The PDK used here is IHP SG13G2 with a modified .lib file: the timing, capacitance and power values were changed, while the .lef, .gds and wire RC files are unchanged. All results below are for the modified .lib, and differ from what the original PDK gives.

===== src/rtl/cabac_ctx_init_engine.sv =====
// cabac_ctx_init_engine
//
// Initialises the CABAC context-state RAM at slice start. On an accepted
// start it walks CTX_NUM entries of one bank of an external synchronous
// init-value ROM, converts each packed {m, n} word into the HEVC initial
// state for the latched slice QP, and writes {pStateIdx, valMps} into the
// context RAM at one context per cycle.
//
// Optional feature (macro CABAC_INIT_FLAG_EN): adds cabac_init_flag_i.
// When the flag is set, banks 0 and 1 are swapped. Bank 2 is never swapped.
//
// Ports
//   clk, rst           clock, synchronous active-high reset
//   start_i            one-cycle init request (ignored unless idle)
//   slice_type_i       bank select, latched on accepted start
//   qp_i               slice QP, latched (clamped to 51) on accepted start
//   busy_o             high from the cycle after start through the done cycle
//   done_o             one-cycle pulse after the last write
//   rom_rd_en_o        ROM read enable
//   rom_rd_addr_o      ROM read address {bank, ctx}
//   rom_rd_dat_i       ROM data one cycle after the read: [15:8] m, [7:0] n
//   ctx_wr_en_o        context RAM write enable
//   ctx_wr_addr_o      context RAM write address
//   ctx_wr_dat_o       {pStateIdx[5:0], valMps}
module cabac_ctx_init_engine #(
  parameter int CTX_NUM   = 64,
  parameter int CTX_AW    = 6,
  parameter int NUM_BANKS = 3,
  parameter int BANK_AW   = 2
) (
  input  logic                      clk,
  input  logic                      rst,
  input  logic                      start_i,
  input  logic [BANK_AW-1:0]        slice_type_i,
  input  logic [6:0]                qp_i,
`ifdef CABAC_INIT_FLAG_EN
  input  logic                      cabac_init_flag_i,
`endif
  output logic                      busy_o,
  output logic                      done_o,
  output logic                      rom_rd_en_o,
  output logic [BANK_AW+CTX_AW-1:0] rom_rd_addr_o,
  input  logic [15:0]               rom_rd_dat_i,
  output logic                      ctx_wr_en_o,
  output logic [CTX_AW-1:0]         ctx_wr_addr_o,
  output logic [6:0]                ctx_wr_dat_o
);

  localparam logic [CTX_AW-1:0] CTX_LAST = CTX_AW'(CTX_NUM - 1);

  typedef enum logic [1:0] {IDLE, READ, DRAIN, DONE} state_t;

  state_t                state_q, state_d;
  logic [CTX_AW-1:0]     ctx_p0;
  logic                  drain_q;
  logic [BANK_AW-1:0]    bank_q;
  logic [5:0]            qpc_q;
  logic [BANK_AW-1:0]    bank_sel;
  logic                  vld_p1;
  logic [CTX_AW-1:0]     addr_p1;

  // Saturate the pre-state value into the legal range [1, 126].
  function automatic logic signed [15:0] clip_pre(input logic signed [15:0] v);
    if (v < 16'sd1)
      return 16'sd1;
    else if (v > 16'sd126)
      return 16'sd126;
    return v;
  endfunction

  // HEVC context init: pre = clip(((m * qpc) >>> 4) + n), then split into
  // MPS and state index. m*qpc fits in 14 signed bits since |m| <= 128 and
  // qpc <= 51.
  function automatic logic [6:0] init_state(input logic [15:0] word,
                                            input logic [5:0]  qpc);
    logic signed [13:0] m_ext;
    logic signed [13:0] q_ext;
    logic signed [13:0] prod;
    logic signed [13:0] sh;
    logic signed [15:0] sum;
    logic signed [15:0] pre;
    logic signed [15:0] ps;
    logic               mps;
    m_ext = {{6{word[15]}}, word[15:8]};
    q_ext = {8'd0, qpc};
    prod  = m_ext * q_ext;
    sh    = prod >>> 4;
    sum   = {{2{sh[13]}}, sh} + {8'd0, word[7:0]};
    pre   = clip_pre(sum);
    mps   = (pre > 16'sd63);
    ps    = mps ? (pre - 16'sd64) : (16'sd63 - pre);
    return {ps[5:0], mps};
  endfunction

  // Bank selection: out-of-range slice types fall back to bank 0 before
  // any optional B/P swap.
  always_comb begin
    bank_sel = slice_type_i;
    if (32'(slice_type_i) >= NUM_BANKS)
      bank_sel = '0;
`ifdef CABAC_INIT_FLAG_EN
    if (cabac_init_flag_i) begin
      if (bank_sel == BANK_AW'(0))
        bank_sel = BANK_AW'(1);
      else if (bank_sel == BANK_AW'(1))
        bank_sel = BANK_AW'(0);
    end
`endif
  end

  always_comb begin
    state_d     = state_q;
    rom_rd_en_o = 1'b0;
    done_o      = 1'b0;
    busy_o      = (state_q != IDLE);
    case (state_q)
      IDLE: begin
        if (start_i)
          state_d = READ;
      end
      READ: begin
        rom_rd_en_o = 1'b1;
        if (ctx_p0 == CTX_LAST)
          state_d = DRAIN;
      end
      DRAIN: begin
        if (drain_q)
          state_d = DONE;
      end
      DONE: begin
        done_o  = 1'b1;
        state_d = IDLE;
      end
      default: state_d = IDLE;
    endcase
  end

  assign rom_rd_addr_o = rom_rd_en_o ? {bank_q, ctx_p0} : '0;

  // Control path: FSM, read counter, pipeline valids and write port.
  always_ff @(posedge clk) begin
    if (rst) begin
      state_q       <= IDLE;
      ctx_p0        <= '0;
      drain_q       <= 1'b0;
      vld_p1        <= 1'b0;
      ctx_wr_en_o   <= 1'b0;
      ctx_wr_addr_o <= '0;
      ctx_wr_dat_o  <= '0;
    end else begin
      state_q <= state_d;
      if (state_q == READ)
        ctx_p0 <= (ctx_p0 == CTX_LAST) ? '0 : ctx_p0 + CTX_AW'(1);
      else
        ctx_p0 <= '0;
      drain_q <= (state_q == DRAIN) ? ~drain_q : 1'b0;

      // S0 -> S1: read issued; the ROM's own output register holds the data
      vld_p1 <= rom_rd_en_o;

      // S1 -> S2: arithmetic on ROM data, registered onto the write port
      ctx_wr_en_o   <= vld_p1;
      ctx_wr_addr_o <= vld_p1 ? addr_p1 : '0;
      ctx_wr_dat_o  <= vld_p1 ? init_state(rom_rd_dat_i, qpc_q) : '0;
    end
  end

  // Data path registers: parameters latched on accepted start, address
  // delayed alongside the ROM latency.
  always_ff @(posedge clk) begin
    if (state_q == IDLE && start_i) begin
      bank_q <= bank_sel;
      qpc_q  <= (qp_i > 7'd51) ? 6'd51 : qp_i[5:0];
    end
    addr_p1 <= ctx_p0;
  end

endmodule


===== config.mk =====
export PLATFORM = ihp-sg13g2
export DESIGN_NAME = cabac_ctx_init_engine
export DESIGN_NICKNAME = d
export VERILOG_FILES = /design/src/rtl/cabac_ctx_init_engine.sv
export SDC_FILE = /design/constraint.sdc
export NUM_CORES = 1
export LEC_CHECK = 0
export BUFFER_PORTS_ARGS = -buffer_cell sg13g2_buf_2
export CAP_MARGIN = 20
export CORE_ASPECT_RATIO = 1.4
export CORE_MARGIN = 20
export CORE_UTILIZATION = 62
export CTS_CLUSTER_SIZE = 8
export DETAILED_ROUTE_END_ITERATION = 8
export LIB_FILES = /design/modified/sg13g2_stdcell_typ_1p20V_25C.lib
export PLACE_DENSITY_LB_ADDON = 0.05
export SYNTH_ARGS = -nofsm -noshare
export SYNTH_HDL_FRONTEND = slang
export SYNTH_SLANG_ARGS = --single-unit

===== constraint.sdc =====
create_clock -name clk -period 3.8 [get_ports clk]
set_input_delay 1.14 -clock clk [delete_from_list [all_inputs] [get_ports clk]]
set_output_delay 1.14 -clock clk [all_outputs]
set_load 0.03 [all_outputs]

===== ihp-sg13g2_excerpts/config.mk =====
# From ihp-sg13g2/config.mk (excerpt)
# A value set with ?= is a default, which the design's own settings replace.
export DONT_USE_CELLS += \
sg13g2_lgcp_1 \
sg13g2_sighold \
sg13g2_slgcp_1 \
sg13g2_dfrbp_2
export MIN_ROUTING_LAYER    ?= Metal2
export MAX_ROUTING_LAYER    ?= Metal5

===== ihp-sg13g2_excerpts/tech.lef =====
# From ihp-sg13g2/lef/sg13g2_tech.lef (excerpt)
LAYER Metal2
  TYPE ROUTING ;
  DIRECTION VERTICAL ;
  PITCH 0.48 ;
  WIDTH 0.20 ;
END Metal2
LAYER Metal3
  TYPE ROUTING ;
  DIRECTION HORIZONTAL ;
  PITCH 0.42 ;
  WIDTH 0.20 ;
END Metal3
LAYER Metal4
  TYPE ROUTING ;
  DIRECTION VERTICAL ;
  PITCH 0.48 ;
  WIDTH 0.20 ;
END Metal4
LAYER Metal5
  TYPE ROUTING ;
  DIRECTION HORIZONTAL ;
  PITCH 0.42 ;
  WIDTH 0.20 ;
END Metal5
# From ihp-sg13g2/lef/sg13g2_stdcell.lef (excerpt)
SITE CoreSite
  CLASS CORE ;
  SIZE 0.48 BY 3.78 ;
END CoreSite

===== ihp-sg13g2_excerpts/setRC.tcl =====
# From ihp-sg13g2/setRC.tcl (excerpt)
# kohm/um and pF/um, for estimates until the routed wires are extracted.
set_layer_rc -layer Metal2 -resistance 2.53519E-03 -capacitance 1.69121E-04
set_layer_rc -layer Metal3 -resistance 1.54329E-03 -capacitance 1.82832E-04
set_layer_rc -layer Metal4 -resistance 6.31424E-04 -capacitance 1.66454E-04
set_layer_rc -layer Metal5 -resistance 6.84051E-04 -capacitance 8.57431E-05
set_wire_rc -signal -resistance 2.07259E-03 -capacitance 1.73072E-04
set_wire_rc -clock -resistance 2.48603E-03 -capacitance 1.44812E-04

===== ihp-sg13g2_excerpts/modified/cells.lib =====
/* modified .lib: these are not the original PDK's values */
/* An excerpt, not the whole library; the values are the modified ones that the flow read. It holds,
   for a selection of cell families, the type with the most instances after synthesis of the first
   run. It also covers part of the worst setup path after layout of the first run. Some of that
   path's arcs have their delay table, with only the index points near the path's slews and loads.
   Where several tables fit an arc's edges, the slowest sets its delay; tables that set no delay on
   this path are left out. Further tables are examples, with their first few index points only.
   Everything else is left out. */
/* /design/modified/sg13g2_stdcell_typ_1p20V_25C.lib (modified) */
library (sg13g2_stdcell_typ_1p20V_25C) {
  delay_model : table_lookup;
  capacitive_load_unit (1,pf);
  leakage_power_unit : "1pW";
  time_unit : "1ns";
  voltage_unit : "1V";
  nom_voltage : 1.2;
  power_lut_template (POWER_7x7ds1) {
    variable_1 : input_transition_time;
    variable_2 : total_output_net_capacitance;
  }
  lu_table_template (TIMING_DELAY_7x7ds1) {
    variable_1 : input_net_transition;
    variable_2 : total_output_net_capacitance;
  }
  power_lut_template (passive_POWER_7x1ds1) {
    variable_1 : input_transition_time;
  }
  cell (sg13g2_a21o_1) {
    area : 12.7008;
    pin (X) {
      direction : "output";
      function : "((A1*A2)+B1)";
      timing () {
        related_pin : "A2";
        timing_sense : positive_unate;
        timing_type : combinational;
        when : "!B1";
        cell_fall (TIMING_DELAY_7x7ds1) {
          index_1 ("0.0186, 0.0966");
          index_2 ("0.001, 0.0234, 0.039");
          values ( \
            "0.0824535, 0.135327, 0.164995", \
            "0.108079, 0.161492, 0.191109" \
          );
        }
      }
    }
    pin (A1) {
      direction : "input";
      capacitance : 0.00222842;
      rise_capacitance : 0.00222218;
      fall_capacitance : 0.00223466;
    }
    pin (A2) {
      direction : "input";
      capacitance : 0.00230202;
      rise_capacitance : 0.00233814;
      fall_capacitance : 0.00226589;
    }
    pin (B1) {
      direction : "input";
      capacitance : 0.00215794;
      rise_capacitance : 0.00221069;
      fall_capacitance : 0.00210519;
    }
  }
  cell (sg13g2_a21oi_1) {
    area : 9.072;
    cell_leakage_power : 185.453;
    pin (Y) {
      direction : "output";
      function : "!((A1*A2)+B1)";
    }
    pin (A1) {
      direction : "input";
      capacitance : 0.00247141;
      rise_capacitance : 0.00244845;
      fall_capacitance : 0.00249437;
    }
    pin (A2) {
      direction : "input";
      capacitance : 0.00250058;
      rise_capacitance : 0.00253857;
      fall_capacitance : 0.00246259;
    }
    pin (B1) {
      direction : "input";
      capacitance : 0.0023602;
      rise_capacitance : 0.00241802;
      fall_capacitance : 0.00230239;
    }
  }
  cell (sg13g2_and2_1) {
    area : 9.072;
    cell_leakage_power : 209.167;
    pin (X) {
      direction : "output";
      function : "(A*B)";
    }
    pin (A) {
      direction : "input";
      capacitance : 0.0030765;
      rise_capacitance : 0.00307869;
      fall_capacitance : 0.0030743;
    }
    pin (B) {
      direction : "input";
      capacitance : 0.00306871;
      rise_capacitance : 0.00313329;
      fall_capacitance : 0.00300412;
    }
  }
  cell (sg13g2_and3_1) {
    area : 12.7008;
    pin (X) {
      direction : "output";
      function : "(A*B*C)";
      timing () {
        related_pin : "C";
        timing_sense : positive_unate;
        timing_type : combinational;
        cell_rise (TIMING_DELAY_7x7ds1) {
          index_1 ("0.0186, 0.0966, 0.174, 0.3294");
          index_2 ("0.001, 0.0234, 0.039");
          values ( \
            "0.0813431, 0.140876, 0.17572", \
            "0.10428, 0.164329, 0.199095", \
            "0.120695, 0.181896, 0.216861", \
            "0.145739, 0.2093, 0.244266" \
          );
        }
      }
    }
    pin (A) {
      direction : "input";
      capacitance : 0.00306822;
      rise_capacitance : 0.00305961;
      fall_capacitance : 0.00307682;
    }
    pin (B) {
      direction : "input";
      capacitance : 0.00304244;
      rise_capacitance : 0.0030934;
      fall_capacitance : 0.00299147;
    }
    pin (C) {
      direction : "input";
      capacitance : 0.0030522;
      rise_capacitance : 0.0031177;
      fall_capacitance : 0.0029867;
    }
  }
  cell (sg13g2_buf_1) {
    area : 7.2576;
    cell_leakage_power : 202.983;
    pin (X) {
      direction : "output";
      function : "A";
    }
    pin (A) {
      direction : "input";
      capacitance : 0.00205968;
      rise_capacitance : 0.00208638;
      fall_capacitance : 0.00203299;
    }
  }
  cell (sg13g2_buf_2) {
    area : 9.072;
    pin (X) {
      direction : "output";
      function : "A";
      timing () {
        related_pin : "A";
        timing_sense : positive_unate;
        timing_type : combinational;
        cell_rise (TIMING_DELAY_7x7ds1) {
          index_1 ("0.0186, 0.0966");
          index_2 ("0.001, 0.0468");
          values ( \
            "0.035323, 0.0795073", \
            "0.0589103, 0.103775" \
          );
        }
      }
    }
    pin (A) {
      direction : "input";
      capacitance : 0.00238353;
      rise_capacitance : 0.00242333;
      fall_capacitance : 0.00234372;
    }
  }
  cell (sg13g2_dfrbpq_1) {
    area : 48.9888;
    cell_leakage_power : 464.57;
    pin (Q) {
      direction : "output";
      function : "IQ";
      timing () {
        related_pin : "CLK";
        timing_sense : non_unate;
        timing_type : rising_edge;
        cell_rise (TIMING_DELAY_7x7ds1) {
          index_1 ("0.0186, 0.0966");
          index_2 ("0.001, 0.0234");
          values ( \
            "0.123486, 0.175029", \
            "0.153168, 0.205165" \
          );
        }
      }
    }
    pin (CLK) {
      direction : "input";
      capacitance : 0.00254811;
      rise_capacitance : 0.0027318;
      fall_capacitance : 0.00233379;
      internal_power () {
        rise_power (passive_POWER_7x1ds1) {
          index_1 ("0.0186, 0.0966, 0.174");
          values ( \
            "0.0108259, 0.0104473, 0.0104732" \
          );
        }
      }
    }
    pin (D) {
      direction : "input";
      capacitance : 0.00130605;
      rise_capacitance : 0.00129677;
      fall_capacitance : 0.00131534;
    }
    pin (RESET_B) {
      direction : "input";
      capacitance : 0.00467973;
      rise_capacitance : 0.00468886;
      fall_capacitance : 0.00467211;
    }
    ff (IQ,IQN) {
      clear : "RESET_B'";
      clocked_on : "CLK";
      next_state : "D";
    }
  }
  cell (sg13g2_inv_1) {
    area : 5.4432;
    cell_leakage_power : 56.7029;
    pin (Y) {
      direction : "output";
      function : "!(A)";
      timing () {
        related_pin : "A";
        timing_sense : negative_unate;
        timing_type : combinational;
        cell_rise (TIMING_DELAY_7x7ds1) {
          index_1 ("0.0186, 0.0966");
          index_2 ("0.001, 0.0234");
          values ( \
            "0.013984, 0.0577299", \
            "0.0270867, 0.0866177" \
          );
        }
      }
    }
    pin (A) {
      direction : "input";
      capacitance : 0.00283878;
      rise_capacitance : 0.00289001;
      fall_capacitance : 0.00278755;
    }
  }
  cell (sg13g2_mux2_1) {
    area : 18.144;
    cell_leakage_power : 275.9;
    pin (X) {
      direction : "output";
      function : "(!S*A0)+(S*A1)";
      timing () {
        related_pin : "S";
        timing_sense : negative_unate;
        timing_type : combinational;
        when : "(A0 * !A1)";
        cell_rise (TIMING_DELAY_7x7ds1) {
          index_1 ("0.0186, 0.0966, 0.174, 0.3294");
          index_2 ("0.001, 0.0234");
          values ( \
            "0.0866715, 0.138603", \
            "0.111647, 0.163657", \
            "0.12718, 0.17917", \
            "0.149226, 0.201264" \
          );
        }
      }
    }
    pin (A0) {
      direction : "input";
      capacitance : 0.0025303;
      rise_capacitance : 0.00256894;
      fall_capacitance : 0.00249165;
    }
    pin (A1) {
      direction : "input";
      capacitance : 0.002625;
      rise_capacitance : 0.00266348;
      fall_capacitance : 0.00258651;
    }
    pin (S) {
      direction : "input";
      capacitance : 0.00459578;
      rise_capacitance : 0.0046379;
      fall_capacitance : 0.00455367;
    }
  }
  cell (sg13g2_nand2_1) {
    area : 7.2576;
    cell_leakage_power : 75.5584;
    pin (Y) {
      direction : "output";
      function : "!(A*B)";
      internal_power () {
        related_pin : "B";
        rise_power (POWER_7x7ds1) {
          index_1 ("0.0186, 0.0966");
          index_2 ("0.001, 0.0234");
          values ( \
            "0.00186061, 0.00200133", \
            "0.0017151, 0.00187149" \
          );
        }
      }
    }
    pin (A) {
      direction : "input";
      capacitance : 0.0032611;
      rise_capacitance : 0.00330823;
      fall_capacitance : 0.00321397;
    }
    pin (B) {
      direction : "input";
      capacitance : 0.00336528;
      rise_capacitance : 0.00349851;
      fall_capacitance : 0.00323203;
    }
  }
  cell (sg13g2_nand3_1) {
    area : 9.072;
    pin (Y) {
      direction : "output";
      function : "!(A*B*C)";
      timing () {
        related_pin : "A";
        timing_sense : negative_unate;
        timing_type : combinational;
        cell_fall (TIMING_DELAY_7x7ds1) {
          index_1 ("0.0186, 0.0966, 0.174");
          index_2 ("0.001, 0.0234, 0.039");
          values ( \
            "0.035583, 0.145997, 0.221378", \
            "0.0562307, 0.175836, 0.251646", \
            "0.0693629, 0.204386, 0.281697" \
          );
        }
      }
    }
    pin (A) {
      direction : "input";
      capacitance : 0.00325414;
      rise_capacitance : 0.00329479;
      fall_capacitance : 0.00321349;
    }
    pin (B) {
      direction : "input";
      capacitance : 0.00340072;
      rise_capacitance : 0.00351985;
      fall_capacitance : 0.0032816;
    }
    pin (C) {
      direction : "input";
      capacitance : 0.00336646;
      rise_capacitance : 0.00350328;
      fall_capacitance : 0.00322964;
    }
  }
  cell (sg13g2_nor2_1) {
    area : 7.2576;
    cell_leakage_power : 131.848;
    pin (Y) {
      direction : "output";
      function : "!(A+B)";
      timing () {
        related_pin : "B";
        timing_sense : negative_unate;
        timing_type : combinational;
        cell_fall (TIMING_DELAY_7x7ds1) {
          index_1 ("0.0186, 0.0966, 0.174");
          index_2 ("0.001, 0.0234");
          values ( \
            "0.0179897, 0.0604673", \
            "0.0354211, 0.0982204", \
            "0.0447258, 0.126409" \
          );
        }
      }
    }
    pin (A) {
      direction : "input";
      capacitance : 0.00279743;
      rise_capacitance : 0.00277121;
      fall_capacitance : 0.00282365;
    }
    pin (B) {
      direction : "input";
      capacitance : 0.00268554;
      rise_capacitance : 0.00275335;
      fall_capacitance : 0.00261771;
    }
  }
  cell (sg13g2_o21ai_1) {
    area : 9.072;
    cell_leakage_power : 193.759;
    pin (Y) {
      direction : "output";
      function : "!((A1+A2)*B1)";
      timing () {
        related_pin : "A2";
        timing_sense : negative_unate;
        timing_type : combinational;
        cell_rise (TIMING_DELAY_7x7ds1) {
          index_1 ("0.0186, 0.0966");
          index_2 ("0.001, 0.0234, 0.039");
          values ( \
            "0.0561444, 0.207709, 0.310787", \
            "0.0843815, 0.241912, 0.345327" \
          );
        }
      }
    }
    pin (A1) {
      direction : "input";
      capacitance : 0.00330412;
      rise_capacitance : 0.0033949;
      fall_capacitance : 0.00321334;
    }
    pin (A2) {
      direction : "input";
      capacitance : 0.00327379;
      rise_capacitance : 0.00345699;
      fall_capacitance : 0.00309059;
    }
    pin (B1) {
      direction : "input";
      capacitance : 0.00314544;
      rise_capacitance : 0.00323363;
      fall_capacitance : 0.00305725;
    }
  }
  cell (sg13g2_or2_1) {
    area : 9.072;
    cell_leakage_power : 187.279;
    pin (X) {
      direction : "output";
      function : "(A+B)";
      timing () {
        related_pin : "A";
        timing_sense : positive_unate;
        timing_type : combinational;
        cell_rise (TIMING_DELAY_7x7ds1) {
          index_1 ("0.0186, 0.0966");
          index_2 ("0.001, 0.0234, 0.039");
          values ( \
            "0.0428387, 0.0929792, 0.125988", \
            "0.0710831, 0.121621, 0.154671" \
          );
        }
      }
    }
    pin (A) {
      direction : "input";
      capacitance : 0.0029625;
      rise_capacitance : 0.00295116;
      fall_capacitance : 0.00297383;
    }
    pin (B) {
      direction : "input";
      capacitance : 0.00275654;
      rise_capacitance : 0.00281875;
      fall_capacitance : 0.00269432;
    }
  }
  cell (sg13g2_tiehi) {
    area : 7.2576;
    cell_leakage_power : 99.293;
    pin (L_HI) {
      direction : "output";
      function : "1";
    }
  }
  cell (sg13g2_xnor2_1) {
    area : 14.5152;
    cell_leakage_power : 274.621;
    pin (Y) {
      direction : "output";
      function : "!(A^B)";
      timing () {
        related_pin : "A";
        timing_sense : non_unate;
        timing_type : combinational;
        cell_rise (TIMING_DELAY_7x7ds1) {
          index_1 ("0.0186, 0.0966, 0.174");
          index_2 ("0.0234, 0.039");
          values ( \
            "0.123034, 0.182389", \
            "0.144265, 0.20386", \
            "0.162602, 0.222712" \
          );
        }
      }
      internal_power () {
        related_pin : "B";
        rise_power (POWER_7x7ds1) {
          index_1 ("0.0186, 0.0966");
          index_2 ("0.001, 0.0234");
          values ( \
            "0.00946605, 0.0094267", \
            "0.00906479, 0.00925239" \
          );
        }
      }
    }
    pin (A) {
      direction : "input";
      capacitance : 0.00567801;
      rise_capacitance : 0.00571153;
      fall_capacitance : 0.00564449;
    }
    pin (B) {
      direction : "input";
      capacitance : 0.00513919;
      rise_capacitance : 0.00516071;
      fall_capacitance : 0.00511768;
    }
  }
}

# results with the modified .lib
# Word-level counts from Yosys, hierarchy flattened
# Cells that the tools add are included.
[word_totals]
latchBits = 0
mem_count = 0
regBits = 38
ramBits = 0
rom_bits = 0
in_bits = 28
out_inout_bits = 25
wordCells = 53
[classes]
shifts = 0
eq_ne = 7
order_cmp = 5
reduce_logical = 7
mux = 15
n_mul = 1
div = 0
bitwise = 4
add_sub_neg = 4
[op_table]
columns = ["op", "count"]
rows = [
  ["$mux 16", 4],
  ["$gt 16x7->1 const B", 1],
  ["$mul 8x7->14", 1],
  ["$add 10x9->11", 1],
  ["$gt 11x8->1 const B", 1],
  ["$lt 11x2->1 const B", 1],
  ["$mux 8", 1],
  ["$pmux 2 s4", 1],
  ["$gt 7x6->1 const B", 1],
  ["$add 6x1->6 const B", 1],
  ["$eq 6x6->1 const B", 1],
  ["$mux 2", 3],
  ["$mux 6", 1],
  ["$sub 1x6->6 const A", 1],
  ["$sub 6x1->6 const B", 1],
  ["$mux 1", 5],
  ["$eq 2x2->1 const B", 2],
  ["$ne 2x2->1 const B", 2],
  ["$not 1->1", 4],
  ["$reduce_or 2->1", 2],
  ["$reduce_and 3->1", 1],
  ["$reduce_or 3->1", 1],
  ["$eq 2x1->1 const B", 1],
  ["$ge 2x2->1 const B", 1],
  ["other kinds (4)", 4],
]

# Depth between registers and ports, before layout
# Gate-level depths: netlist of the first run.
[depth]
ltp_word = 10
depth_mapped = 28
ltp_nobuf = 21

# Worst setup path after synthesis of the first run
# Ideal clock, no wire load.
[synth_timing]
path_type = "input port to flip-flop"
start = "input port rom_rd_dat_i[12]"
end = "register ctx_wr_dat_o[1]"
t_arrival_ps = 3340
stages = 24
path_slack_ps = 366
n_path_buf = 3
required_time_ps = 3706
setup_ps = 94
cell_sequence = "buf_2 > nand2_1 > xnor2_1 > xnor2_1 > mux2_1 > and2_1 > a221oi_1 > o21ai_1 > o21ai_1 > nand2_2 > mux2_1 > nand4_1 > o21ai_1 > nand3_1 > a21o_1 > a21o_1 > buf_2 > xnor2_1 > buf_2 > nand2_1 > nor4_1 > and3_1 > nand2b_1 > a21oi_2"
[synth_via]
elab_chain_cells = 10
word_cells_on_any_way = 14
classes_between = "add/sub: 3; mul: 1; order compare: 3; mux: 7"
[synth_rtl]
columns = ["item", "line_no", "source"]
rows = [
  ["start: declaration", "43", "input logic [15:0] rom_rd_dat_i,"],
  ["$mul 8x7->14 *", "86", "prod = m_ext * q_ext;"],
  ["$add 10x9->11 *", "88", "sum = {{2{sh[13]}}, sh} + {8'd0, word[7:0]};"],
  ["$gt 11x8->1", "66", "else if (v > 16'sd126)"],
  ["$mux 1", "66", ""],
  ["$mux 1", "64", "if (v < 16'sd1)"],
  ["$mux 1", "142", "if (rst) begin"],
  ["$mux 16 *", "68", "return v;"],
  ["$mux 16 *", "142", ""],
  ["$gt 16x7->1, or another cell as far along", "90", "mps = (pre > 16'sd63);"],
  ["$mux 6 *", "91", "ps = mps ? (pre - 16'sd64) : (16'sd63 - pre);"],
  ["end signal: assignment", "164", "ctx_wr_dat_o <= vld_p1 ? init_state(rom_rd_dat_i, qpc_q) : '0;"],
  ["end: declaration", "46", "output logic [6:0] ctx_wr_dat_o"],
]
# Mark *: on every way between the ends. The rest lies on a longest branch, timed or not. The select of a mux whose other input is x is not followed.
# A chain may end at the register's enable or synchronous reset.

# Final worst setup path of the first run
[layout_timing]
start = "input port rom_rd_dat_i[11]"
end = "register ctx_wr_dat_o[1]"
# Same word-level chain as after synthesis.

# Cells and area after synthesis of the first run, for the excerpt's cell types
[synth_cells_by_type]
columns = ["lib_cell", "count", "area_um2"]
rows = [
  ["nand2_1", 83, 602.4],
  ["xnor2_1", 69, 1001.5],
  ["o21ai_1", 57, 517.1],
  ["nor2_1", 57, 413.7],
  ["a21oi_1", 49, 444.5],
  ["dfrbpq_1", 38, 1861.6],
  ["and2_1", 37, 335.7],
  ["inv_1", 33, 179.6],
  ["buf_1", 32, 232.2],
  ["a21o_1", 26, 330.2],
  ["nand3_1", 24, 217.7],
  ["mux2_1", 14, 254.0],
  ["buf_2", 10, 90.7],
  ["or2_1", 6, 54.4],
  ["and3_1", 4, 50.8],
  ["tiehi", 1, 7.3],
  ["other types (18)", 149, 1768.3],
  ["total", 689, 8361.9],
]

# Slew, load and delay along the final worst setup path of the first run
# Loads are pin plus wire capacitance. Wire resistance can move a delay away from a plain table lookup.
[layout_path_start]
path_type = "input port to flip-flop"
input_arrival_ns = 1.1400
[layout_arcs]
columns = ["lib_cell", "arc", "edge_in_out", "input_wire_delay_ns", "in_slew_ns", "fanout", "output_load_pF", "cell_delay_ns", "out_arrival_ns"]
rows = [
  ["buf_2", "A->X", "rise->rise", 0.0000, 0.0001, 6, 0.0260, 0.0536, 1.1936],
  ["buf_1", "A->X", "rise->rise", 0.0004, 0.0390, 6, 0.0289, 0.0876, 1.2815],
  ["and2_2", "B->X", "rise->rise", 0.0006, 0.0778, 3, 0.0151, 0.1074, 1.3895],
  ["nor2_1", "B->Y", "rise->fall", 0.0002, 0.0379, 1, 0.0044, 0.0296, 1.4192],
  ["o21ai_1", "A1->Y", "fall->rise", 0.0000, 0.0227, 5, 0.0198, 0.1919, 1.6112],
  ["a21o_2", "A2->X", "rise->rise", 0.0003, 0.2131, 2, 0.0080, 0.1408, 1.7523],
  ["nand3_1", "C->Y", "rise->fall", 0.0001, 0.0330, 2, 0.0096, 0.0927, 1.8451],
  ["a21oi_2", "A2->Y", "fall->rise", 0.0001, 0.0933, 6, 0.0280, 0.1311, 1.9762],
  ["o21ai_1", "A1->Y", "rise->fall", 0.0002, 0.1157, 1, 0.0040, 0.0881, 2.0646],
  ["o21ai_1", "A2->Y", "fall->rise", 0.0000, 0.0513, 2, 0.0107, 0.1350, 2.1996],
  ["nand2_2", "B->Y", "rise->fall", 0.0001, 0.1330, 8, 0.0389, 0.1325, 2.3322],
  ["mux2_1", "S->X", "fall->rise", 0.0004, 0.1156, 1, 0.0045, 0.1236, 2.4562],
  ["nand4_1", "B->Y", "rise->fall", 0.0000, 0.0276, 2, 0.0075, 0.1021, 2.5583],
  ["o21ai_1", "A1->Y", "fall->rise", 0.0000, 0.0986, 3, 0.0114, 0.1638, 2.7221],
  ["nand3_1", "A->Y", "rise->fall", 0.0001, 0.1420, 2, 0.0090, 0.1098, 2.8320],
  ["a21o_1", "A2->X", "fall->fall", 0.0000, 0.0900, 2, 0.0087, 0.1242, 2.9564],
  ["a21o_1", "A1->X", "fall->fall", 0.0000, 0.0354, 4, 0.0184, 0.1214, 3.0778],
  ["xnor2_1", "A->Y", "fall->rise", 0.0001, 0.0597, 6, 0.0264, 0.1456, 3.2235],
  ["nand2_1", "A->Y", "rise->fall", 0.0001, 0.1578, 1, 0.0057, 0.0731, 3.2967],
  ["nor4_1", "A->Y", "fall->rise", 0.0001, 0.0533, 1, 0.0037, 0.1302, 3.4270],
  ["and3_1", "C->X", "rise->rise", 0.0000, 0.1018, 2, 0.0073, 0.1223, 3.5494],
  ["nand2b_1", "B->Y", "rise->fall", 0.0000, 0.0374, 1, 0.0063, 0.0540, 3.6033],
  ["a21oi_2", "A2->Y", "fall->rise", 0.0001, 0.0414, 1, 0.0015, 0.0497, 3.6531],
]
[layout_capture]
t_arrival_ns = 3.6531
required_time_ns = 3.8352
path_slack_ns = 0.1821

# results with the modified .lib
==> flow_summary_export.csv, run 1 <==
group,metric,value,unit
min_path,hp-start,"ctx_p0[3]$_SDFF_PP0_",
synth,synth_cell_type_count,34,
synth,synthMuxAreaShare,3.038,%
pwr,peakVddDrop,0.004434,V
worst_setup_path,r2r_start,"qpc_q[2]$_SDFFCE_PN0P_",
global_route,busiest_layer,"Metal2",
detailed_routing,postRouteAntennaNets,0,
worst_setup_path,reg2reg_depth,23,
layout,drive_gt1_share,9.632,%
sta,rsz0062_at_grt,"no",
detailed_routing,drc_errors,0,
global_route,gr-usage-metal2,26.31,%
die,rows,35,
die,die_h,177.4,um
sta,layout_worst_path_cycle_share,95.21,%
clocking,cts-resized-gates,0,
global_route,grt_pass1_wl,26630,um
placed_design,hpwl,13710,um
clocking,cts_buffer_depth,2,
layout,syn_to_final_growth,9.742,%
detailed_routing,wl_metal3,6274,um
pwr,power_density,289.9,nW/um^2
synth,yosys.area_share.simple,31.27,%
die,die_area,24510,um^2
clocking,numCtsBuffers,9,
worst_setup_path,r2r-end,"ctx_wr_dat_o[1]$_SDFF_PP0_",
sta,layout_min_cycle_time,3.618,ns
worst_setup_path,path_max_fanout,8,
clocking,cts_tree,"done",
clocking,clock_sinks,38,
die,design.core.area,12950,um^2
sta,hold_viol_final,0,
synth,netlist_instances,689,
worst_setup_path,r2r_slack,1.02,ns
worst_setup_path,cp-start-kind,"primary input",
clocking,clock_latency,0.13,ns
worst_setup_path,critPathRequiredTime,3.84,ns
global_route,use_metal4,0.09630,%
clocking,post_cts.repair.setup_buffers,0,
clocking,hold_buffers,0,
sta,setup_viol,0,
sta,fmax,0.2764,GHz
sta,final_max_slew_viol_count,0,
layout,diodes,0,
synth,synth-xor-area-share,15.62,%
outcome,status,"completed",
synth,synth_top_area_cell,"dfrbpq_1",
detailed_routing,wl_metal2,9356,um
placed_design,dp_cells,778,
layout,n_fill_cell,686,
detailed_routing,first_iter_violations,423,
placed_design,numPortBuffers,52,
global_route,antenna_found_initial,0,
die,die_width,138.2,um
clocking,cts_root_buf,"buf_4",
detailed_routing,wirelength,16470,um
worst_setup_path,cp.arrival,3.65,ns
job,max-cap-violations,0,
sta,setup_tns,0,ns
clocking,clkTransAtPathRegs,0.02,ns
pwr,p_leak,432.0,nW
layout,seq_area,1862,um^2
clocking,htree_levels,3,
detailed_routing,num_vias,4870,
synth,ys_seq_area_share,22.26,%
die,tap_cells,0,
synth,synth_comb_area_leader,"simple AND/OR/NAND/NOR gates",
global_route,overflow,0,
global_route,grt_start_max_net_pins,9,
sta,worst_pin_slew,0.3058,ns
detailed_routing,firstDrtPassIters,5,
min_path,holdPathStages,0,
synth,ys_ff_latch,38,
synth,synth_area_per_cell,12.14,um^2
detailed_routing,route.metal4.wl,844,um
placed_design,gp_congestion,0.5408,
layout,nets,817,
detailed_routing,wl_per_cell,20.88,um
global_route,grt_usage,9.156,%
placed_design,place_area,9036,um^2
min_path,min_to,"addr_p1[3]$_DFF_P_",
worst_setup_path,end_kind,"register",
min_path,hold_path.class,"reg2reg",
synth,ys.flop_type,"dfrbpq_1",
sta,final.setup_skew,0.002662,ns
layout,multiInputGateArea,5891,um^2
synth,netlist_area,8363,um^2
die,start_util,64.55,%
synth,synth_compound_area_share,20.52,%
synth,synth_area_leaders,"dfrbpq_1, xnor2_1, nand2_1",
layout,finalInstanceArea,9177,um^2
global_route,use_metal3,12.20,%
global_route,grt_pass1_vias,4436,
worst_setup_path,critPathKind,"in2reg",
synth,yosys.area.top_type_share,22.26,%
die,pin_count,53,
sta,slew_headroom,87.80,%
synth,ys_warn_count,1,
layout,instances_no_fill,789,
sta,drv_fanout,0,
detailed_routing,via_per_inst,6.172,
sequential cells by signal (all words and copies together) (netlist names):
register,cells
qpc_q,6
ctx_wr_addr_o,6
drain_q,1
bank_q,2
ctx_wr_en_o,1
state_q,2
ctx_p0,6
ctx_wr_dat_o,7
vld_p1,1
addr_p1,6
critical path, cell delays in order:
cell	delay, ns
buf_2	0.05
buf_1	0.09
and2_2	0.11
nor2_1	0.03
o21ai_1	0.19
a21o_2	0.14
nand3_1	0.09
a21oi_2	0.13
o21ai_1	0.09
o21ai_1	0.13
nand2_2	0.13
mux2_1	0.12
nand4_1	0.10
o21ai_1	0.16
nand3_1	0.11
a21o_1	0.12
a21o_1	0.12
xnor2_1	0.15
nand2_1	0.07
nor4_1	0.13
and3_1	0.12
nand2b_1	0.05
a21oi_2	0.05
cell usage in the layout (no fill, tap or decap), drive strengths merged, types with 8 or more instances in the layout:
master and count:
nand2 87, and2 39, a21o 27, mux2 14, a21oi 55, inv 35
xor2 21, a22oi 19, xnor2 69, nor2b 9, dfrbpq 38, nand4 21
buf 108, nor3 13, nor2 57, nand2b 18, a221oi 8, tiehi 38
o21ai 57, nand3 24
routing by layer:
| layer | up-vias | part of all wire [%] |
|---|---|---|
| Metal1 | 2533 | - |
| Metal2 | 2172 | 57 |
| Metal3 | 165 | 38 |
| Metal4 | 0 | 5.1 |
| Metal5 | - | 0 |
power by group:
| part | internal, mW | switching (mW) |
|---|---|---|
| clock network | 0.0781 | 0.0842 |
| logic | 0.874 | 1.06 |
| registers | 0.559 | 0.00795 |
| total | 1.51 | 1.15 |
kinds of logic after synthesis:
kind of cell	count (synthesis)
simple gates	300
compound gates	166
xor+xnor	90
buf+inv	80
flops	38
mux	14
other cells	1
through the flow:
step / power, mW / worst slack [ns] / hold slack (ns) / util [%]
after floorplan: 2.191 / 0.3663 / 0.1650 / -
after global placement: 2.411 / 0.2148 / 0.1726 / 69.75
after detailed placement: 2.472 / 0.1070 / 0.1773 / 69.75
after CTS: 2.647 / 0.2322 / 0.1790 / 70.84
after global routing: 2.890 / 0.01562 / 0.1871 / 70.84
final: 2.661 / 0.1821 / 0.1781 / 70.84
cell usage after synthesis (all sizes together) (18+ instances only):
cell type,n
inv,33
dfrbpq,38
nand2,87
nand3,24
nand2b,18
and2,39
xor2,21
nor2,57
buf,47
a21oi,55
a22oi,19
xnor2,69
o21ai,57
nand4,21
a21o,27
worst max-delay path by stage:
stage | endpoint | from | depth (start not counted)
final | ctx_wr_dat_o[1]$_SDFF_PP0_ | rom_rd_dat_i[11] | 23
after global routing | ctx_wr_dat_o[1]$_SDFF_PP0_ | rom_rd_dat_i[11] | 23
after CTS | ctx_wr_dat_o[1]$_SDFF_PP0_ | rom_rd_dat_i[11] | 23
after detailed placement | ctx_wr_dat_o[1]$_SDFF_PP0_ | rom_rd_dat_i[11] | 23
after global placement | ctx_wr_dat_o[1]$_SDFF_PP0_ | rom_rd_dat_i[11] | 23
after floorplan | ctx_wr_dat_o[1]$_SDFF_PP0_ | rom_rd_dat_i[12] | 24
cell type report:
class                   instances  area share [%]
flip-flops and latches         38           20.28
repair buffers                 99           9.015
multi-input cells             570           64.20
tie cells                      38           3.005
inverters                      33           1.957
clock inverters                 2          0.1186
clock buffers                   9           1.423
(Power assumes the default switching activity.)
==> inputs of run 2 (changes only) <==
Settings changed: ABC_AREA set to 1, CORE_UTILIZATION 62 to 60.
Clock period 3.8 ns to 3.7 ns, I/O delays scaled along.
# results with the modified .lib
==> run 2 against run 1 <==
Against the previous run: final area fell by 23%; worst setup slack improved by 0.48 ns; clock-buffer cell count did not move; highest routed layer unchanged; utilization fell by 0.82 points; register-to-register slack improved by 0.42 ns; wire length fell by 40%; flip-flop and latch count did not move; critical path depth rose by 7; largest cell class unchanged; synthesized area fell by 24%; sequential share of layout area rose by 6.0 points.
==> flow_summary_export.csv, run 2 <==
group,metric,value,unit
sta,drv_fanout,0,
placed_design,gp_congestion,0.5255,
clocking,htree_levels,3,
detailed_routing,firstDrtPassIters,4,
detailed_routing,first_iter_violations,116,
worst_setup_path,end_kind,"register",
synth,synth_comb_area_leader,"simple AND/OR/NAND/NOR gates",
global_route,antenna_found_initial,0,
synth,synth_top_area_cell,"dfrbpq_1",
synth,synth_cell_type_count,27,
detailed_routing,num_vias,3049,
placed_design,numPortBuffers,52,
job,max-cap-violations,0,
synth,netlist_area,6330,um^2
global_route,grt_pass1_wl,16560,um
die,tap_cells,0,
min_path,hold_path.class,"reg2reg",
worst_setup_path,crit_slowest_cell,"nand3_1",
layout,n_fill_cell,553,
die,design.core.area,10120,um^2
die,die_width,126.8,um
clocking,post_cts.repair.setup_buffers,0,
clocking,cts_buffer_depth,2,
sta,layout_worst_path_cycle_share,82.11,%
detailed_routing,wirelength,9856,um
die,die_area,20480,um^2
worst_setup_path,path_max_fanout,7,
sta,final_max_slew_viol_count,0,
sta,rsz0062_at_grt,"no",
layout,final_cell_mix,"nand2_1, inv_1, nor2_1",
synth,yosys.area.top_type_share,29.41,%
sta,slew_headroom,92.94,%
synth,synth_area_per_cell,12.08,um^2
layout,nets,643,
layout,syn_to_final_growth,11.98,%
clocking,cts_root_buf,"buf_4",
sta,layout_min_cycle_time,3.038,ns
synth,netlist_instances,524,
synth,synthMuxAreaShare,0,%
synth,synth_common_cells,"nand2_1, inv_1, nor2_1",
sta,fmax,0.3292,GHz
synth,ys_warn_count,1,
layout,largest_reg_flops,7,
worst_setup_path,crit_path_start,"rom_rd_dat_i[10]",
sta,setup_tns,0,ns
detailed_routing,drc_errors,0,
sta,setup_viol,0,
global_route,grt_usage,6.959,%
worst_setup_path,reg2reg_depth,28,
worst_setup_path,r2r_slack,1.44,ns
clocking,cts_tree,"done",
synth,ys_seq_area_share,29.41,%
layout,layout_commonest_cell,"nand2_1",
worst_setup_path,slowest_delay,0.13,ns
sta,final.setup_skew,0.004577,ns
clocking,cts-resized-gates,0,
clocking,clkTransAtPathRegs,0.03,ns
synth,yosys.area_share.simple,29.44,%
global_route,overflow,0,
clocking,hold_buffers,0,
die,rows,31,
layout,diodes,0,
outcome,status,"completed",
clocking,numCtsBuffers,9,
clocking,clock_sinks,38,
die,pin_count,53,
global_route,grt_start_max_net_pins,9,
worst_setup_path,cp.arrival,3.08,ns
detailed_routing,postRouteAntennaNets,0,
placed_design,hpwl,8616,um
layout,drive_gt1_share,12.68,%
synth,synth_area_leaders,"dfrbpq_1, xnor2_1, nand2_1",
synth,yosysMostFrequentCell,"nand2_1",
synth,synth-xor-area-share,21.33,%
layout,top_register,"ctx_wr_dat_o",
layout,multiInputGateArea,3881,um^2
sta,hold_viol_final,0,
layout,seq_area,1862,um^2
worst_setup_path,critPathRequiredTime,3.74,ns
synth,synth_compound_area_share,10.54,%
min_path,holdPathStages,0,
worst_setup_path,cp-start-kind,"primary input",
worst_setup_path,r2r_start,"qpc_q[2]$_SDFFCE_PN0P_",
die,die_h,161.5,um
die,start_util,62.53,%
clocking,clock_latency,0.13,ns
detailed_routing,via_per_inst,4.958,
worst_setup_path,path_common_cell,"xnor2_1",
min_path,hp-start,"ctx_p0[4]$_SDFF_PP0_",
synth,ys_ff_latch,38,
sta,worst_pin_slew,0.1771,ns
synth,ys.flop_type,"dfrbpq_1",
min_path,min_to,"addr_p1[4]$_DFF_P_",
detailed_routing,wl_per_cell,16.03,um
worst_setup_path,critPathKind,"in2reg",
global_route,grt_pass1_vias,2945,
worst_setup_path,r2r-end,"ctx_wr_dat_o[1]$_SDFF_PP0_",
[run 2: stage by stage]
stage	cell area, um^2	util [%]	hold slack (ns)	worst slack (ns)	cells
floorplan	6599	-	0.1509	0.7721	561
global placement	6947	68.62	0.1557	0.6100	604
detailed placement	6947	68.62	0.1576	0.5266	604
CTS	7089	70.02	0.1626	0.6613	615
global route	7089	70.02	0.1610	0.4180	615
finish	7089	70.02	0.1626	0.6621	615
[run 2: worst max path at each step]
stage | endpoint | slack (ns)
2_1_floorplan | ctx_wr_dat_o[2]$_SDFF_PP0_ | 0.77
3_3_place_gp | ctx_wr_dat_o[2]$_SDFF_PP0_ | 0.61
3_5_place_dp | ctx_wr_dat_o[1]$_SDFF_PP0_ | 0.53
4_1_cts | ctx_wr_dat_o[1]$_SDFF_PP0_ | 0.66
5_1_grt | ctx_wr_dat_o[1]$_SDFF_PP0_ | 0.42
6_report | ctx_wr_dat_o[1]$_SDFF_PP0_ | 0.66
[run 2: per-layer routing]
layer | up-vias | wire length, um | share of wire (%) | GRT usage [%]
Metal1 | 1778 | - | - | -
Metal2 | 1225 | 6044 | 61 | 19.88
Metal3 | 46 | 3559 | 36 | 9.252
Metal4 | 0 | 252 | 2.6 | 0
Metal5 | - | 0 | 0 | 0
[run 2: layout make-up]
type | count | share of cell area, %
Multi-Input combinational cell | 395 | 54.75
Sequential cell | 38 | 26.26
Timing Repair Buffer | 60 | 7.474
Inverter | 73 | 5.631
Tie cell | 38 | 3.890
Clock buffer | 9 | 1.843
Clock inverter | 2 | 0.1536
[run 2: kinds of logic after synthesis]
logic type,count (synthesis)
buffers and inverters,90
xor gates and xnor gates,93
and+or+nand+nor,233
DFF,38
AOI/OAI and AO/OA,69
other,1
[run 2: worst max-delay path: cells and delay by family]
kind,cells,cell delay (ns)
compound gates,2,0.18
simple gates,16,0.89
xor+xnor,8,0.69
buf+inv,4,0.17
Power of run 2 is left out: the tool's default activity adds up to more than one toggle a clock period on the data nets, which glitch-free logic cannot reach.
==> inputs of run 3 (changes only) <==
Settings changed: ABC_AREA 1 to 0.
Clock period 3.7 ns to 3 ns, I/O delays scaled along.
# results with the modified .lib
==> run 3 against run 2 <==
Against the previous run: the flow now finishes with violations (setup timing); hold slack better by 0.030 ns; first-iteration DRC count rose to 3.6 times the previous value; clock-buffer cell count did not move; largest cell class unchanged; highest routed layer is now Metal5.
==> flow_summary_export.csv, run 3 (synthesis results as in run 1) <==
group,metric,value,unit
global_route,antenna_found_initial,0,
die,pin_count,53,
global_route,grt_pass1_wl,29940,um
detailed_routing,wirelength,19390,um
layout,drive_gt1_share,14.02,%
job,max-cap-violations,0,
min_path,hold_path.class,"reg2reg",
worst_setup_path,r2r_slack,0.33,ns
worst_setup_path,path_max_fanout,6,
placed_design,hpwl,15540,um
global_route,overflow,0,
detailed_routing,drc_errors,0,
clocking,cts_buffer_depth,2,
placed_design,numPortBuffers,52,
placed_design,gp_congestion,0.5265,
detailed_routing,wl_per_cell,20.13,um
clocking,hold_buffers,0,
sta,hold_viol_final,0,
worst_setup_path,cp.arrival,3.14,ns
clocking,clock_latency,0.12,ns
clocking,htree_levels,3,
sta,worst_pin_slew,0.2369,ns
sta,layout_worst_path_cycle_share,103.6,%
clocking,cts_root_buf,"buf_4",
clocking,numCtsBuffers,9,
clocking,clkTransAtPathRegs,0.03,ns
detailed_routing,via_per_inst,5.795,
layout,syn_to_final_growth,28.57,%
layout,multiInputGateArea,5986,um^2
min_path,holdPathStages,0,
detailed_routing,firstDrtPassIters,7,
global_route,grt_pass1_vias,4955,
die,design.core.area,13520,um^2
worst_setup_path,cp-start-kind,"primary input",
worst_setup_path,end_kind,"register",
global_route,grt_start_max_net_pins,9,
sta,fmax,0.3218,GHz
sta,final_max_slew_viol_count,0,
detailed_routing,num_vias,5581,
worst_setup_path,slowest_delay,0.13,ns
layout,fin_util,79.52,%
min_path,hp-start,"ctx_p0[2]$_SDFF_PP0_",
worst_setup_path,path_common_cell,"buf_2",
die,die_width,139.8,um
die,rows,36,
worst_setup_path,critPathKind,"in2reg",
pwr,power,4.040,mW
sta,drv_fanout,0,
sta,setup_ws,-0.1080,ns
pwr,power_density,375.8,nW/um^2
min_path,min_to,"addr_p1[2]$_DFF_P_",
layout,layout_commonest_cell,"buf_1",
die,die_h,179.7,um
worst_setup_path,reg2reg_depth,28,
layout,seq_area,1862,um^2
die,tap_cells,0,
layout,largest_reg_flops,7,
placed_design,dp_cells,927,
sta,slew_headroom,90.55,%
sta,layout_min_cycle_time,3.108,ns
sta,final.setup_skew,0.003029,ns
clocking,cts_tree,"done",
sta,setup_viol,7,
global_route,grt_usage,10.24,%
layout,top_register,"ctx_wr_dat_o",
pwr,peakVddDrop,0.01795,V
die,start_util,61.85,%
layout,diodes,0,
clocking,clock_sinks,38,
sta,rsz0062_at_grt,"yes",
layout,n_fill_cell,641,
outcome,violations,"setup timing",
detailed_routing,postRouteAntennaNets,0,
worst_setup_path,r2r-end,"ctx_wr_dat_o[1]$_SDFF_PP0_",
outcome,status,"finished, violations left",
worst_setup_path,critPathRequiredTime,3.03,ns
layout,nets,991,
pwr,p_leak,364.5,nW
die,die_area,25120,um^2
worst_setup_path,r2r_start,"qpc_q[2]$_SDFFCE_PN0P_",
sta,setup_tns,-0.5620,ns
layout,final_cell_mix,"buf_1, buf_2, nand2_1",
layout,instances_no_fill,963,
detailed_routing,first_iter_violations,420,
worst_setup_path,crit_slowest_cell,"a21o_1",
placed_design,pre_cts_slack,-0.1544,ns
[run 3: layout make-up]
type | instances | area share (%)
clock buffer | 9 | 1.215
tie | 38 | 2.565
inverter | 33 | 1.671
sequential | 38 | 17.31
clock inverter | 2 | 0.1012
timing repair buffer | 273 | 21.46
multi-input combinational | 570 | 55.67
[run 3: metal layers]
metal	wire [um]	track usage, %	up-vias	part of all wire [%]
Metal1	-	-	2888	-
Metal3	6556	12.23	266	34
Metal4	1585	0.6887	3	8.2
Metal5	37	0	-	0.19
Metal2	11210	30.80	2424	58
[run 3: worst max-delay path by stage]
stage / end / slack (ns) / depth (start not counted) / startpoint
floorplan: ctx_wr_dat_o[1]$_SDFF_PP0_ / -0.13 / 24 / rom_rd_dat_i[11]
detailed placement: ctx_wr_dat_o[5]$_SDFF_PP0_ / -0.15 / 25 / rom_rd_dat_i[11]
finish: ctx_wr_dat_o[1]$_SDFF_PP0_ / -0.11 / 29 / rom_rd_dat_i[10]
CTS: ctx_wr_dat_o[5]$_SDFF_PP0_ / 0.01 / 26 / rom_rd_dat_i[9]
global placement: ctx_wr_dat_o[5]$_SDFF_PP0_ / -0.03 / 24 / rom_rd_dat_i[9]
global route: ctx_wr_dat_o[1]$_SDFF_PP0_ / -0.26 / 29 / rom_rd_dat_i[11]
[run 3: critical path, delay by kind of cell]
family | cells | cell delay [ns]
buffers and inverters | 8 | 0.45
AO/OA/AOI/OAI | 10 | 0.95
AND/OR/NAND/NOR | 11 | 0.83
[run 3: repair_timing]
item,CTS,global route
cloned,0,0
endpoints found under the setup margin,2,7
pin swaps,2,35
resized for setup,0,37
setup buffers,3,22
[run 3: report_power, final]
part	switching, mW	internal [mW]
sequential	0.0127	0.708
combinational	1.59	1.53
clock	0.105	0.0989
[run 3: per-stage QoR]
stage	cell area, um^2	hold slack, ns
4_1_cts	10370	0.1939
3_5_place_dp	10200	0.1859
3_3_place_gp	10200	0.1724
6_report	10750	0.1928
5_1_grt	10750	0.1993
2_1_floorplan	8713	0.1650
